===== config.mk =====
export PLATFORM = asap7
export DESIGN_NAME = scaler_frame_ctrl
export DESIGN_NICKNAME = d
export VERILOG_FILES = /design/src/rtl/scaler_frame_ctrl.sv
export SDC_FILE = /design/constraint.sdc
export NUM_CORES = 1
export LEC_CHECK = 0
export ABC_AREA = 1
export BUFFER_PORTS_ARGS = -buffer_cell BUFx2_ASAP7_75t_R
export CORE_ASPECT_RATIO = 1.25
export CORE_MARGIN = 2
export CORE_UTILIZATION = 60
export CORNER = TC
export DETAILED_ROUTE_END_ITERATION = 6
export GPL_TIMING_DRIVEN = 0
export MAX_ROUTING_LAYER = M5
export PLACE_DENSITY = 0.87
export SETUP_SLACK_MARGIN = 2.0
export SLEW_MARGIN = 10
export SYNTH_ARGS = -nofsm -noshare
export SYNTH_HDL_FRONTEND = slang
export SYNTH_SLANG_ARGS = --single-unit

===== constraint.sdc =====
# times in ps, capacitances in fF
create_clock -name clk -period 545 [get_ports clk]
set_input_delay 109 -clock clk [delete_from_list [all_inputs] [get_ports clk]]
set_output_delay 109 -clock clk [all_outputs]
set_load 0.5 [all_outputs]

===== src/rtl/scaler_frame_ctrl.sv =====
// rtl/scaler_frame_ctrl.sv - frame-boundary config sequencer and 16.16 scale divider for a video scaler
//
// Ports:
//   clk, rst_n                      clock, asynchronous active-low reset
//   cfg_valid / cfg_ready           configuration handshake
//   cfg_src_w/h, cfg_dst_w/h        requested source and destination dimensions
//   sof_in                          scaler input start-of-frame beat accepted
//   eol_in                          scaler input end-of-line beat accepted
//   out_eof_in                      last output beat of the frame accepted by the sink
//   scaler_en                       scaler may accept input
//   src_w/h, dst_w/h                active dimensions
//   scale_x, scale_y                active 16.16 scale factors (src/dst)
//   busy                            controller is not idle in READY
//   cfg_err                         one-cycle pulse: config with a zero field was dropped
//   seq_err                         one-cycle pulse: unexpected start-of-frame
//   frame_cnt                       number of completed output frames (wraps)

module scaler_frame_ctrl #(
    parameter int unsigned DEF_W = 1920,
    parameter int unsigned DEF_H = 1080
) (
    input  logic        clk,
    input  logic        rst_n,
    input  logic        cfg_valid,
    output logic        cfg_ready,
    input  logic [15:0] cfg_src_w,
    input  logic [15:0] cfg_src_h,
    input  logic [15:0] cfg_dst_w,
    input  logic [15:0] cfg_dst_h,
    input  logic        sof_in,
    input  logic        eol_in,
    input  logic        out_eof_in,
    output logic        scaler_en,
    output logic [15:0] src_w,
    output logic [15:0] src_h,
    output logic [15:0] dst_w,
    output logic [15:0] dst_h,
    output logic [31:0] scale_x,
    output logic [31:0] scale_y,
    output logic        busy,
    output logic        cfg_err,
    output logic        seq_err,
    output logic [15:0] frame_cnt
);

    localparam logic [15:0] DEF_W16   = 16'(DEF_W);
    localparam logic [15:0] DEF_H16   = 16'(DEF_H);
    localparam logic [31:0] UNITY     = 32'h0001_0000;

    typedef enum logic [2:0] {
        READY,
        DIV_X,
        DIV_Y,
        ACTIVE,
        DRAIN
    } state_t;

    state_t      state;
    logic        pending;

    // Shadow copy of the most recently accepted config; the active outputs
    // are only rewritten from here at the end of DIV_Y, so they never mix.
    logic [15:0] sh_src_w;
    logic [15:0] sh_src_h;
    logic [15:0] sh_dst_w;
    logic [15:0] sh_dst_h;
    logic [31:0] sx_tmp;

    // Restoring divider: div_q starts as the dividend and fills with quotient bits.
    logic [31:0] div_q;
    logic [15:0] div_r;
    logic [4:0]  div_cnt;

    logic [15:0] line_cnt;

    logic        cfg_fire;
    logic        cfg_zero;
    logic        cfg_ok;
    logic [15:0] div_divisor;
    logic [16:0] div_trial;
    logic        div_ge;
    logic [15:0] div_sub;
    logic [15:0] div_r_nxt;
    logic [31:0] div_q_nxt;
    logic [15:0] line_cnt_inc;

    assign cfg_ready = !pending && (state != DIV_X) && (state != DIV_Y);
    assign cfg_fire  = cfg_valid && cfg_ready;
    assign cfg_zero  = (cfg_src_w == 16'd0) || (cfg_src_h == 16'd0) ||
                       (cfg_dst_w == 16'd0) || (cfg_dst_h == 16'd0);
    assign cfg_ok    = cfg_fire && !cfg_zero;

    // One quotient bit per cycle. The partial remainder is always below the
    // divisor, so the subtraction result fits in 16 bits whenever it is taken.
    assign div_divisor  = (state == DIV_X) ? sh_dst_w : sh_dst_h;
    assign div_trial    = {div_r, div_q[31]};
    assign div_ge       = div_trial >= {1'b0, div_divisor};
    assign div_sub      = div_trial[15:0] - div_divisor;
    assign div_r_nxt    = div_ge ? div_sub : div_trial[15:0];
    assign div_q_nxt    = {div_q[30:0], div_ge};
    assign line_cnt_inc = line_cnt + 16'd1;

    always_ff @(posedge clk or negedge rst_n) begin
        if (!rst_n) begin
            state     <= READY;
            pending   <= 1'b0;
            sh_src_w  <= DEF_W16;
            sh_src_h  <= DEF_H16;
            sh_dst_w  <= DEF_W16;
            sh_dst_h  <= DEF_H16;
            sx_tmp    <= 32'd0;
            div_q     <= 32'd0;
            div_r     <= 16'd0;
            div_cnt   <= 5'd0;
            line_cnt  <= 16'd0;
            frame_cnt <= 16'd0;
            src_w     <= DEF_W16;
            src_h     <= DEF_H16;
            dst_w     <= DEF_W16;
            dst_h     <= DEF_H16;
            scale_x   <= UNITY;
            scale_y   <= UNITY;
            scaler_en <= 1'b1;
            busy      <= 1'b0;
            cfg_err   <= 1'b0;
            seq_err   <= 1'b0;
        end else begin
            cfg_err <= cfg_fire && cfg_zero;
            seq_err <= 1'b0;

            // cfg_ok can only occur outside DIV_X/DIV_Y with nothing pending,
            // so the shadow is never overwritten while it is being used.
            if (cfg_ok) begin
                sh_src_w <= cfg_src_w;
                sh_src_h <= cfg_src_h;
                sh_dst_w <= cfg_dst_w;
                sh_dst_h <= cfg_dst_h;
            end

            case (state)
                READY: begin
                    if (sof_in) begin
                        // A frame starting takes priority; a config arriving in
                        // the same cycle waits for the end of that frame.
                        state     <= ACTIVE;
                        line_cnt  <= 16'd0;
                        busy      <= 1'b1;
                        if (cfg_ok) begin
                            pending <= 1'b1;
                        end
                    end else if (cfg_ok) begin
                        div_q     <= {cfg_src_w, 16'h0000};
                        div_r     <= 16'd0;
                        div_cnt   <= 5'd0;
                        state     <= DIV_X;
                        scaler_en <= 1'b0;
                        busy      <= 1'b1;
                    end
                end

                DIV_X: begin
                    if (sof_in) begin
                        seq_err <= 1'b1;
                    end
                    div_q   <= div_q_nxt;
                    div_r   <= div_r_nxt;
                    div_cnt <= div_cnt + 5'd1;
                    if (div_cnt == 5'd31) begin
                        sx_tmp  <= div_q_nxt;
                        div_q   <= {sh_src_h, 16'h0000};
                        div_r   <= 16'd0;
                        div_cnt <= 5'd0;
                        state   <= DIV_Y;
                    end
                end

                DIV_Y: begin
                    if (sof_in) begin
                        seq_err <= 1'b1;
                    end
                    div_q   <= div_q_nxt;
                    div_r   <= div_r_nxt;
                    div_cnt <= div_cnt + 5'd1;
                    if (div_cnt == 5'd31) begin
                        src_w     <= sh_src_w;
                        src_h     <= sh_src_h;
                        dst_w     <= sh_dst_w;
                        dst_h     <= sh_dst_h;
                        scale_x   <= sx_tmp;
                        scale_y   <= div_q_nxt;
                        state     <= READY;
                        scaler_en <= 1'b1;
                        busy      <= 1'b0;
                    end
                end

                ACTIVE: begin
                    if (sof_in) begin
                        seq_err  <= 1'b1;
                        line_cnt <= 16'd0;
                    end else if (eol_in) begin
                        line_cnt <= line_cnt_inc;
                        if (line_cnt_inc == src_h) begin
                            state     <= DRAIN;
                            scaler_en <= 1'b0;
                        end
                    end
                    if (cfg_ok) begin
                        pending <= 1'b1;
                    end
                end

                DRAIN: begin
                    if (sof_in) begin
                        seq_err <= 1'b1;
                    end
                    if (out_eof_in) begin
                        frame_cnt <= frame_cnt + 16'd1;
                        if (pending) begin
                            pending <= 1'b0;
                            div_q   <= {sh_src_w, 16'h0000};
                            div_r   <= 16'd0;
                            div_cnt <= 5'd0;
                            state   <= DIV_X;
                        end else if (cfg_ok) begin
                            // Config accepted on the very cycle the frame ends.
                            div_q   <= {cfg_src_w, 16'h0000};
                            div_r   <= 16'd0;
                            div_cnt <= 5'd0;
                            state   <= DIV_X;
                        end else begin
                            state     <= READY;
                            scaler_en <= 1'b1;
                            busy      <= 1'b0;
                        end
                    end else if (cfg_ok) begin
                        pending <= 1'b1;
                    end
                end

                default: begin
                    state     <= READY;
                    scaler_en <= 1'b1;
                    busy      <= 1'b0;
                end
            endcase
        end
    end

endmodule

Word-level counts from Yosys, hierarchy flattened:

Cells that the tools add are included.
Widths: inputs -> output; s select.

* add/sub/neg operators: 4
* order comparisons: 1
* equal/unequal tests: 21
* mux-type cells: 58
* bitwise gates (word level): 2
* reductions and logical operators: 29

Operators with widths (count)
* $mux 16: 10
* $mux 32: 5
* $pmux 32 s4: 1
* $logic_not 16->1: 4
* $pmux 16 s4: 1
* $add 16x1->16 const B: 2
* $pmux 16 s2: 1
* $mux 5: 5
* $mux 3: 8
* $mux 1: 22
* $ne 2x2->1 const B: 10
* $pmux 5 s4: 1
* $ge 17x16->1: 1
* $eq 16x16->1: 1
* $sub 16x16->16: 1
* $pmux 3 s5: 1
* $reduce_and 10->1: 1
* $reduce_and 2->1: 4
* $reduce_and 7->1: 1
* $eq 3x2->1 const B: 2
* $ne 3x3->1 const B: 2
* $reduce_and 3->1: 2
* $reduce_and 6->1: 1
* $add 5x1->5 const B: 1
* other kinds (19): 27

* register bits after elaboration: 317
* input bits: 70
* output and inout bits: 149

Depth between registers and ports, before layout:

Gate-level depths: netlist (run 1).

* word-level depth: 10
* mapped depth: 18
* mapped depth without buffers: 16

Least setup slack after synthesis (run 1):

Ideal clock, no wire load.

* kind: register to register
* start point: register state[2]
* end point: register div_r[10]
* arrival: 414.9 ps
* required time: 520.5 ps
* slack: 105.6 ps
* stages on the path, launching flop included: 17
* clock period less this slack: 439.4 ps
* cell sequence: DFFASRHQNx1 > INVx3 > NOR2x2 > NAND2x2 > BUFx6f > BUFx12f > NAND2x1 > AND3x1 > BUFx2 > FAx1 > NAND2x1 > AOI21x1 > AOI21x1 > OAI21x1 > XOR2x2 > NOR2x1 > OAI21x1

* cells in the longest elaborated chain, start to end: 9
* elaborated cells between the ends (all ways): 24

RTL lines
* start, declared: line 58 `state_t state;`
* start signal, assigned: line 105 `state <= READY;`
* start signal, assigned: line 145 `state <= ACTIVE;`
* start signal, assigned: line 155 `state <= DIV_X;`
* parallel branches: the longest is 9 deep, another holds $sub 16x16->16
* end signal, assigned: line 166 `div_r <= div_r_nxt;`
* end signal, assigned: line 182 `div_r <= div_r_nxt;`
* end, declared: line 71 `logic [15:0] div_r;`

Parallel ways; which one is timed is not known. The select of a mux whose other input is x is not followed.
A chain may end at the register's enable or synchronous reset.

Worst setup path in the final report (run 1):

* start point: register state[2]
* end point: register div_r[11]

Same word-level chain as after synthesis.

==> results.md, run 1 <==
- Outcome: complete, no violations
- Total gr overflow: 0
- Input/output buffers: ~220
- CP endpoint: div_r[11]
- Mean Syn Cell Area: 0.139 um2
- Worst skew pair latency: ~93 ps
- Cells on worst reg2reg path: 16
- Root Driver: BUFx8
- H-tree levels: 1
- Post-synth top flop: DFFASRHQNx1
- Final period utilization: 89.1%
- Post-CTS Repair Setup Buffers: 0
- Part of the power in registers: between 20% and 30%
- Fraction of registers with async set/reset: 100%
- DR vias/cell: 7.04
- Clock Power Share: 13.4%
- FF-to-FF setup slack: just under 60 ps
- Vias in the first global route: 16.6k
- Clock sinks: 317
- Clock Skews: 12.3 ps
- YS warnings: 1
- Pwr per Cell Area: around 12,000 nW/um2
- Starting Density: 60.7%
- Via count: 17.9k
- CTS buffer count: 17
- Total power: about 3.6 mW
- Sequential share of the synthesized area: roughly 48%
- Post-synth top area share: 48.0%
- CP Data Required Time: slightly above 600 ps
- Chip Width: around 22 um
- # setup viols final: 0
- Post-CTS Hold Buffers: 0
- Sw Share: 44.9%
- Share of layout cells above drive strength 1: 19.1%
- Routed M2 length: 1.76 mm
- First-pass GRT wire length: roughly 9 mm
- Most frequent cells in the layout: 324 x INVx1, 317 x DFFASRHQNx1, 317 x TIEHIx1, 304 x NOR2x1, 286 x BUFx2
- Routed WL per cell: 2.34 um
- VDD IR-drop max: roughly 0.0049 V
- Final WS setup: 59.2 ps
- LEAKAGE: 206 nW
- Core Footprint: 413 um2
- Slew Viols, Final: 0
- # nets final: approximately 2.4k
- Worst-Margin Slew: ~170 ps
- Final ANT Viol Nets: 0
- Drt total wl: 5.95 mm
- Final Hold Violating Endpoints: 0
- Post-DP HPWL: 4.73 mm
- R2R Path End: div_r[11]
- Diode count: 0
- M3 wire length: around 3.1 mm
- Fin crit period: 486 ps
- All-Layer GR Usage: 15.2%
- CP max FO: 10
- DR DRC count: 0
- Place WS: 21.5 ps
- Cts repair resizes: 0
- Synth area leader: DFFASRHQNx1
- Syn-to-layout area delta: 17.3%
- Crit path kind: reg -> reg
- Hold WC Path Type: in -> async
- Die ar.: 598 um2
- Clock tree buffer depth: 3
- TritonRoute pass-1 iters: 4
- TritonCTS clock tree: done
- RSZ-0062 raised after global routing: no
- Top post-synthesis cells by area: DFFASRHQNx1 48%, NOR2x1 11%, AO21x1 8.9%
- FP Rows: 84
- Crit path DAT: 553 ps
- Commonest non-fill, non-tap cell in the layout: INVx1
- # Max-Cap Violations: 0
- Critical Path End Type: flip-flop
- I/O Pins: 219
- Chip height: 26.8 um
- Yosys cell types: 42
- Drt initial violations: ~520
- GP Congestion: 0.695
- Cell count after synthesis: approximately 1.8k
- Internal Power: 2.00 mW
- Mapped cell area: between 200 and 300 um2
- Worst setup path start: state[2]
- Critical R2R Launch: state[2]
- F_max: 2060 MHz
- Gate power share: 56.9%
- Post-synthesis register bit count: 317
- Rel. slew slack: 46.1%
- Clock slew at reported path FFs: 20 ps
- Critical Path Source Type: flip-flop
- Largest net degree at the start of global routing: 90
- Psw: 1.63 mW
- M4 wire length: roughly 790 um
-- worst max-delay path: stages, from the launching register on --
cell and delay [ps]:
DFFASRHQNx1 90, INVx3 25, NOR2x2 18, NAND2x2 17, BUFx3 36, NOR2x1 19
OAI21x1 31, NAND2x2 22, NOR2x2 21, AND3x1 36, NAND2x2 15, NOR2x2 14
NAND2x2 13, NAND2x2 33, BUFx6f 34, OAI21x1 14, OAI21x1 15
-- cells by family (layout without fill, tap and decap cells) --
logic type	Yosys count	count (layout)	synth area share, %
AO/OA/AOI/OAI	455	455	18.6
XOR/XNOR	52	52	3.33
adder cells (fa/ha/maj)	3	3	0.186
buffers and inverters	409	660	8.48
flip-flops	317	317	48.0
other	1	317	0.0175
AND/OR/NAND/NOR	567	567	21.4
-- layer usage --
layer	up-vias	part of all wire [%]	global-route usage (%)
M1	6497	-	-
M2	9761	30	23.9
M3	1439	53	26.0
M4	178	13	3.31
M5	0	4.3	3.25
M6	0	0	-
M7	-	0	-
-- power groups by stage --
stage / combinational (mW) / clock, mW / sequential [mW]
2_1_floorplan: 1.72 / 0 / 1.07
3_3_place_gp: 2.02 / 0 / 1.09
3_5_place_dp: 2.06 / 0 / 1.09
4_1_cts: 2.07 / 0.487 / 1.08
5_1_grt: 2.16 / 0.506 / 1.09
6_report: 2.07 / 0.488 / 1.08
-- registers in the layout, indices dropped and copies added (netlist names) --
signal,flops
cfg_err,1
sh_dst_w,16
dst_h,16
pending,1
div_q,32
scaler_en,1
line_cnt,16
scale_x,32
dst_w,16
seq_err,1
src_w,16
sh_dst_h,16
src_h,16
sh_src_h,16
busy,1
div_cnt,5
state,3
sh_src_w,16
div_r,16
frame_cnt,16
sx_tmp,32
scale_y,32
-- per-stage QoR --
step | std cells | cell area, um2 | hold slack [ps] | util (%) | setup TNS, ps
after floorplan | 2120 | 264 | 54.8 | - | 0
after global placement | 2506 | 285 | 56.7 | 69.1 | -53574
after detailed placement | 2509 | 286 | 56.8 | 69.4 | 0
after CTS | 2539 | 294 | 27.0 | 71.2 | 0
after global routing | 2539 | 294 | 20.4 | 71.2 | 0
final | 2539 | 294 | 21.3 | 71.2 | 0
-- synth_stat cells, types with 7 or more instances --
library cell	n
AND2x2	18
AND3x1	61
AO21x1	256
AO221x1	14
AO22x1	39
AO32x1	9
AOI21x1	31
BUFx2	69
DFFASRHQNx1	317
INVx1	324
NAND2x1	98
NAND2x2	15
NAND3x1	15
NOR2x1	304
NOR2x2	11
NOR3x1	7
OA21x2	11
OAI21x1	87
OR3x1	9
OR4x1	23
XNOR2x2	7
XOR2x2	45
-- worst min path at each step --
stage                  start       endpoint  slack, ps  depth (start not counted)
2_1_floorplan  frame_cnt[14]  frame_cnt[14]         55                          1
3_3_place_gp   frame_cnt[14]  frame_cnt[14]         57                          1
3_5_place_dp   frame_cnt[14]  frame_cnt[14]         57                          1
4_1_cts                rst_n    line_cnt[4]         27                          1
5_1_grt                rst_n    line_cnt[3]         20                          1
6_report               rst_n    line_cnt[3]         21                          1
-- layout make-up --
type                    instances  area, um2
multi-input cells            1077        109
well taps                     168       4.90
plain buffers                  78       6.60
repair buffers                221       17.3
clock inverters                 8       1.27
flip-flops and latches        317        120
tie cells                     317       13.9
fillers                      2022        119
inverters                     331       14.6
clock buffers                  22       5.98
No activity file was read; power rests on OpenSTA's default activity.
==> inputs of run 2 (changes only) <==
--- a/config.mk
+++ b/config.mk
@@ -6,15 +6,15 @@
 export NUM_CORES = 1
 export LEC_CHECK = 0
 export ABC_AREA = 1
-export BUFFER_PORTS_ARGS = -buffer_cell BUFx2_ASAP7_75t_R
 export CORE_ASPECT_RATIO = 1.25
 export CORE_MARGIN = 2
 export CORE_UTILIZATION = 60
 export CORNER = TC
 export DETAILED_ROUTE_END_ITERATION = 6
+export DONT_BUFFER_PORTS = 1
 export GPL_TIMING_DRIVEN = 0
 export MAX_ROUTING_LAYER = M5
-export PLACE_DENSITY = 0.87
+export PLACE_DENSITY = 0.82
 export SETUP_SLACK_MARGIN = 2.0
 export SLEW_MARGIN = 10
 export SYNTH_ARGS = -nofsm -noshare
==> results.md, run 2 (synthesized netlist as in run 1, its figures left out) <==
- First-pass GRT wire length: 8.75 mm
- TritonCTS clock tree: done
- Final Hold Violating Endpoints: 0
- Critical Path Source Type: flip-flop
- # nets final: approximately 2.2k
- Fin area: ~280 um2
- Post-DP HPWL: 4.62 mm
- DR vias/cell: 7.22
- Drt total wl: 5.79 mm
- Vias in the first global route: 15.5k
- Critical Path End Type: flip-flop
- Worst skew pair latency: 92 ps
- Dpl cell area: about 270 um2
- VDD IR-drop max: about 0.0048 V
- Commonest non-fill, non-tap cell in the layout: INVx1
- Crit path kind: reg -> reg
- Clock slew at reported path FFs: 18 ps
- Clock sinks: 317
- DR DRC count: 0
- Most frequent cells in the layout: 324 x INVx1, 317 x DFFASRHQNx1, 317 x TIEHIx1, 304 x NOR2x1, 256 x AO21x1
- Drt initial violations: 414
- CTS buffer count: 17
- Root Driver: BUFx8
- Core Footprint: roughly 410 um2
- F_max: 2060 MHz
- FP Rows: 84
- Starting Density: 60.7%
- Syn-to-layout area delta: 10.5%
- Chip Width: approximately 22 um
- Slew Viols, Final: 0
- Final TNS setup: 0 ps
- H-tree levels: 1
- Via count: between 15k and 20k
- LEAKAGE: 182 nW
- Fill count: 2,132
- Post-CTS Repair Setup Buffers: 0
- Clock Skews: between 10 and 15 ps
- FF/Latch Area: 120 um2
- Largest net degree at the start of global routing: 192
- GP Congestion: 0.693
- Post-CTS Hold Buffers: 0
- Multi-input gate area: 109 um2
- Clock tree buffer depth: 3
- Fin crit period: 486 ps
- Final period utilization: 89.2%
- Cts repair resizes: 0
- Final hold slack: about 7.4 ps
- Rel. slew slack: roughly an eighth
- Chip height: 26.8 um
- Final ANT Viol Nets: 0
- Share of layout cells above drive strength 1: 10.9%
- Worst-Margin Slew: 280 ps
- CP Data Required Time: 611 ps
- Pwr per Cell Area: 12,700 nW/um2
- I/O Pins: 219
- Outcome: complete, no violations
- Die ar.: 598 um2
- TritonRoute pass-1 iters: 5
- RSZ-0062 raised after global routing: no
- Diode count: 0
- Core Util, Final: 67.0%
- Crit path DAT: 552 ps
- Routed WL per cell: 2.50 um
- Input/output buffers: 0
- All-Layer GR Usage: 14.8%
- # setup viols final: 0
- Total gr overflow: 0
- CP max FO: 10
- FF-to-FF setup slack: 59 ps
- Hold WC Path Type: in -> async
- # Max-Cap Violations: 0
run 2: worst max-delay path, stage by stage (launching register included):
cell,delay [ps]
DFFASRHQNx1,91
INVx3,25
NOR2x2,17
NAND2x2,17
BUFx3,36
NOR2x1,19
OAI21x1,31
NAND2x2,22
NOR2x2,21
AND3x1,35
NAND2x2,15
NOR2x2,14
NAND2x2,13
NAND2x2,33
BUFx6f,34
OAI21x1,13
OAI21x1,15
run 2: worst paths after layout:
| kind | startpoint | end | depth (start not counted) |
|---|---|---|---|
| worst min-delay path | rst_n | scale_x[6] | 0 |
| min in group clk | cfg_dst_h[15] | sh_dst_h[15] | 1 |
| worst max-delay path | state[2] | div_r[11] | 16 |
| max in group asynchronous | rst_n | dst_w[7] | 2 |
| worst max register to register | state[2] | div_r[11] | 16 |
| worst min register to register | frame_cnt[14] | frame_cnt[14] | 1 |
run 2: area by class of cell:
class / instances / share of cell area [%]
clock buffers: 23 / 2.11
plain buffers: 78 / 2.39
inverters: 331 / 5.29
multi-input cells: 1077 / 39.4
well taps: 168 / 1.77
tie cells: 317 / 5.01
clock inverters: 5 / 0.269
flip-flops and latches: 317 / 43.4
repair buffers: 3 / 0.343
run 2: layer usage:
| layer | vias up | share of wire, % | GRT usage (%) | routed length (um) |
|---|---|---|---|---|
| M1 | 6059 | - | - | - |
| M2 | 9279 | 29 | 22.7 | 1700 |
| M3 | 1236 | 52 | 24.7 | 3000 |
| M4 | 171 | 14 | 4.69 | 824 |
| M5 | 0 | 4.7 | 3.40 | 273 |
| M6 | 0 | 0 | - | 0 |
| M7 | - | 0 | - | 0 |
run 2: where the power goes:
part	internal [mW]	total (mW)	switching [mW]
Combinational	0.790	1.97	1.18
Sequential	0.906	1.08	0.173
Clock	0.231	0.469	0.238
run 2: stage by stage:
| stage | worst slack (ps) | power (mW) | std cells |
|---|---|---|---|
| 2_1_floorplan | 106 | 2.79 | 2120 |
| 3_3_place_gp | 44.8 | 3.01 | 2288 |
| 3_5_place_dp | 44.0 | 3.05 | 2289 |
| 4_1_cts | 62.6 | 3.52 | 2317 |
| 5_1_grt | 41.6 | 3.64 | 2319 |
| 6_report | 59.1 | 3.52 | 2319 |
==> inputs of run 3 (changes only) <==
--- a/config.mk
+++ b/config.mk
@@ -15,6 +15,7 @@
 export GPL_TIMING_DRIVEN = 0
 export MAX_ROUTING_LAYER = M5
 export PLACE_DENSITY = 0.82
+export RECOVER_POWER = 25
 export SETUP_SLACK_MARGIN = 2.0
 export SLEW_MARGIN = 10
 export SYNTH_ARGS = -nofsm -noshare
==> results.md, run 3 (synthesized netlist as in run 1, its figures left out) <==
- Rel. slew slack: -2.25%
- Critical Path Source Type: flip-flop
- FF-to-FF setup slack: 56 ps
- F_max: 2040 MHz
- M4 wire length: 822 um
- Cts repair resizes: 0
- Drt initial violations: 409
- TritonCTS clock tree: done
- Total gr overflow: 0
- # nets final: 2,213
- Crit path DAT: 555 ps
- Post-CTS Repair Setup Buffers: 0
- Place WS: around 44 ps
- Vias in the first global route: 15.5k
- Fin crit period: 489 ps
- Final Hold Violating Endpoints: 0
- Gate power share: 56.0%
- Chip Width: 22.3 um
- Hold WC Path Type: in -> async
- Cells on worst reg2reg path: 16
- RSZ-0062 raised after global routing: no
- Pwr per Cell Area: 12,700 nW/um2
- CP top delay family: simple AND/OR/NAND/NOR gates
- Total power: around 3.5 mW
- Sw Share: 45.3%
- Final TNS setup: 0 ps
- CP max FO: 10
- Clock slew at reported path FFs: roughly 20 ps
- Post-DP HPWL: 4.62 mm
- Input/output buffers: 0
- Largest net degree at the start of global routing: between 150 and 200
- Fill count: ~2.1k
- Worst path bufs/invs: 3
- Starting Density: about three fifths
- Outcome: finished, violations left
- Clock tree buffer depth: 3
- Diode count: 0
- FP Rows: 84
- Crit path kind: reg -> reg
- Chip height: 26.8 um
- First-pass GRT wire length: just under 9 mm
- DR vias/cell: around 7.2
- Core Footprint: a little over 400 um2
- Critical Path End Type: flip-flop
- DR DRC count: 0
- CP Data Required Time: 611 ps
- Part of the power in registers: 30.7%
- Critical path's largest stage delay: 91 ps
- Clock Skews: roughly 14 ps
- GP Congestion: 0.693
- Via count: 16.8k
- Routed WL per cell: 2.50 um
- Commonest non-fill, non-tap cell in the layout: INVx1
- CP max-delay cell: DFFASRHQNx1
- R2R Path End: div_r[11]
- I/O Pins: 219
- Die ar.: roughly 600 um2
- # setup viols final: 0
- CP cell instances: INVx3 > NOR2x2 > NAND2x2 > BUFx3 > NOR2x1 > OAI21x1 > NAND2x2 > NOR2x2 > AND3x1 > NAND2x2 > NOR2x2 > NAND2x2 > NAND2x2 > BUFx6f > OAI21x1 > OAI21x1
- Internal Power: 1.93 mW
- Final period utilization: 89.8%
- M3 wire length: 2.99 mm
- Syn-to-layout area delta: 10.3%
- Routed M2 length: 1.69 mm
- Critical R2R Launch: state[2]
- Most frequent cells in the layout: 324 x INVx1, 317 x DFFASRHQNx1, 317 x TIEHIx1, 304 x NOR2x1, 256 x AO21x1
- Share of layout cells above drive strength 1: 10.9%
- All-Layer GR Usage: 14.8%
- Clock Power Share: a little over an eighth
- Final ANT Viol Nets: 0
- Worst-Margin Slew: 327 ps
- Clock sinks: 317
- Post-CTS Hold Buffers: 0
- VDD IR-drop max: 0.00480 V
- Root Driver: BUFx8
- Psw: 1.59 mW
- LEAKAGE: 181 nW
- Failing checks: max-slew violations
- TritonRoute pass-1 iters: 4
- Most used cell, CP: NAND2x2
- H-tree levels: 1
- # Max-Cap Violations: 0
- CTS buffer count: 17
- Drt total wl: a little under 6 mm
- Slew Viols, Final: 76
- Final WS setup: 55.8 ps
- Worst skew pair latency: approximately 92 ps
[run 3: worst max path at each step]
stage | startpoint | end | slack [ps] | cells past startpoint
floorplan | state[2] | div_r[10] | 106 | 16
global placement | cfg_dst_w[13] | div_r[4] | 45 | 10
detailed placement | cfg_dst_w[13] | div_r[9] | 44 | 10
CTS | state[0] | frame_cnt[11] | 63 | 15
global route | state[2] | div_r[11] | 42 | 16
finish | state[2] | div_r[11] | 56 | 16
[run 3: area by class of cell]
class,count,area [um2],share of cell area [%]
Clock inverter,5,0.744,0.269
Clock buffer,23,5.85,2.12
Tap cell,168,4.90,1.77
Sequential cell,317,120,43.5
Timing Repair Buffer,3,0.583,0.211
Inverter,331,14.6,5.29
Multi-Input combinational cell,1077,109,39.4
Buffer,78,6.60,2.39
Tie cell,317,13.9,5.02
[run 3: routing by layer]
metal  vias to the layer above  share of wire [%]  GRT usage [%]
M1                        6059                  -              -
M2                        9289                 29           22.7
M3                        1248                 52           24.7
M4                         200                 14           4.69
M5                           0                5.0           3.40
M6                           0                  0              -
M7                           -                  0              -
[run 3: through the flow]
step	std cells	area (um2)	hold WS, ps	util [%]
floorplan	2120	264	54.8	-
global placement	2288	269	56.7	65.2
detailed placement	2289	270	56.5	65.3
CTS	2317	276	0.515	66.9
global route	2319	276	2.38	66.9
finish	2319	276	7.35	66.9
[run 3: power groups by stage]
stage          clock network, mW  logic [mW]  registers (mW)
5_1_grt                    0.491        2.06            1.09
3_3_place_gp                   0        1.92            1.09
2_1_floorplan                  0        1.72            1.07
4_1_cts                    0.471        1.97            1.08
3_5_place_dp                   0        1.96            1.09
6_report                   0.469        1.97            1.08
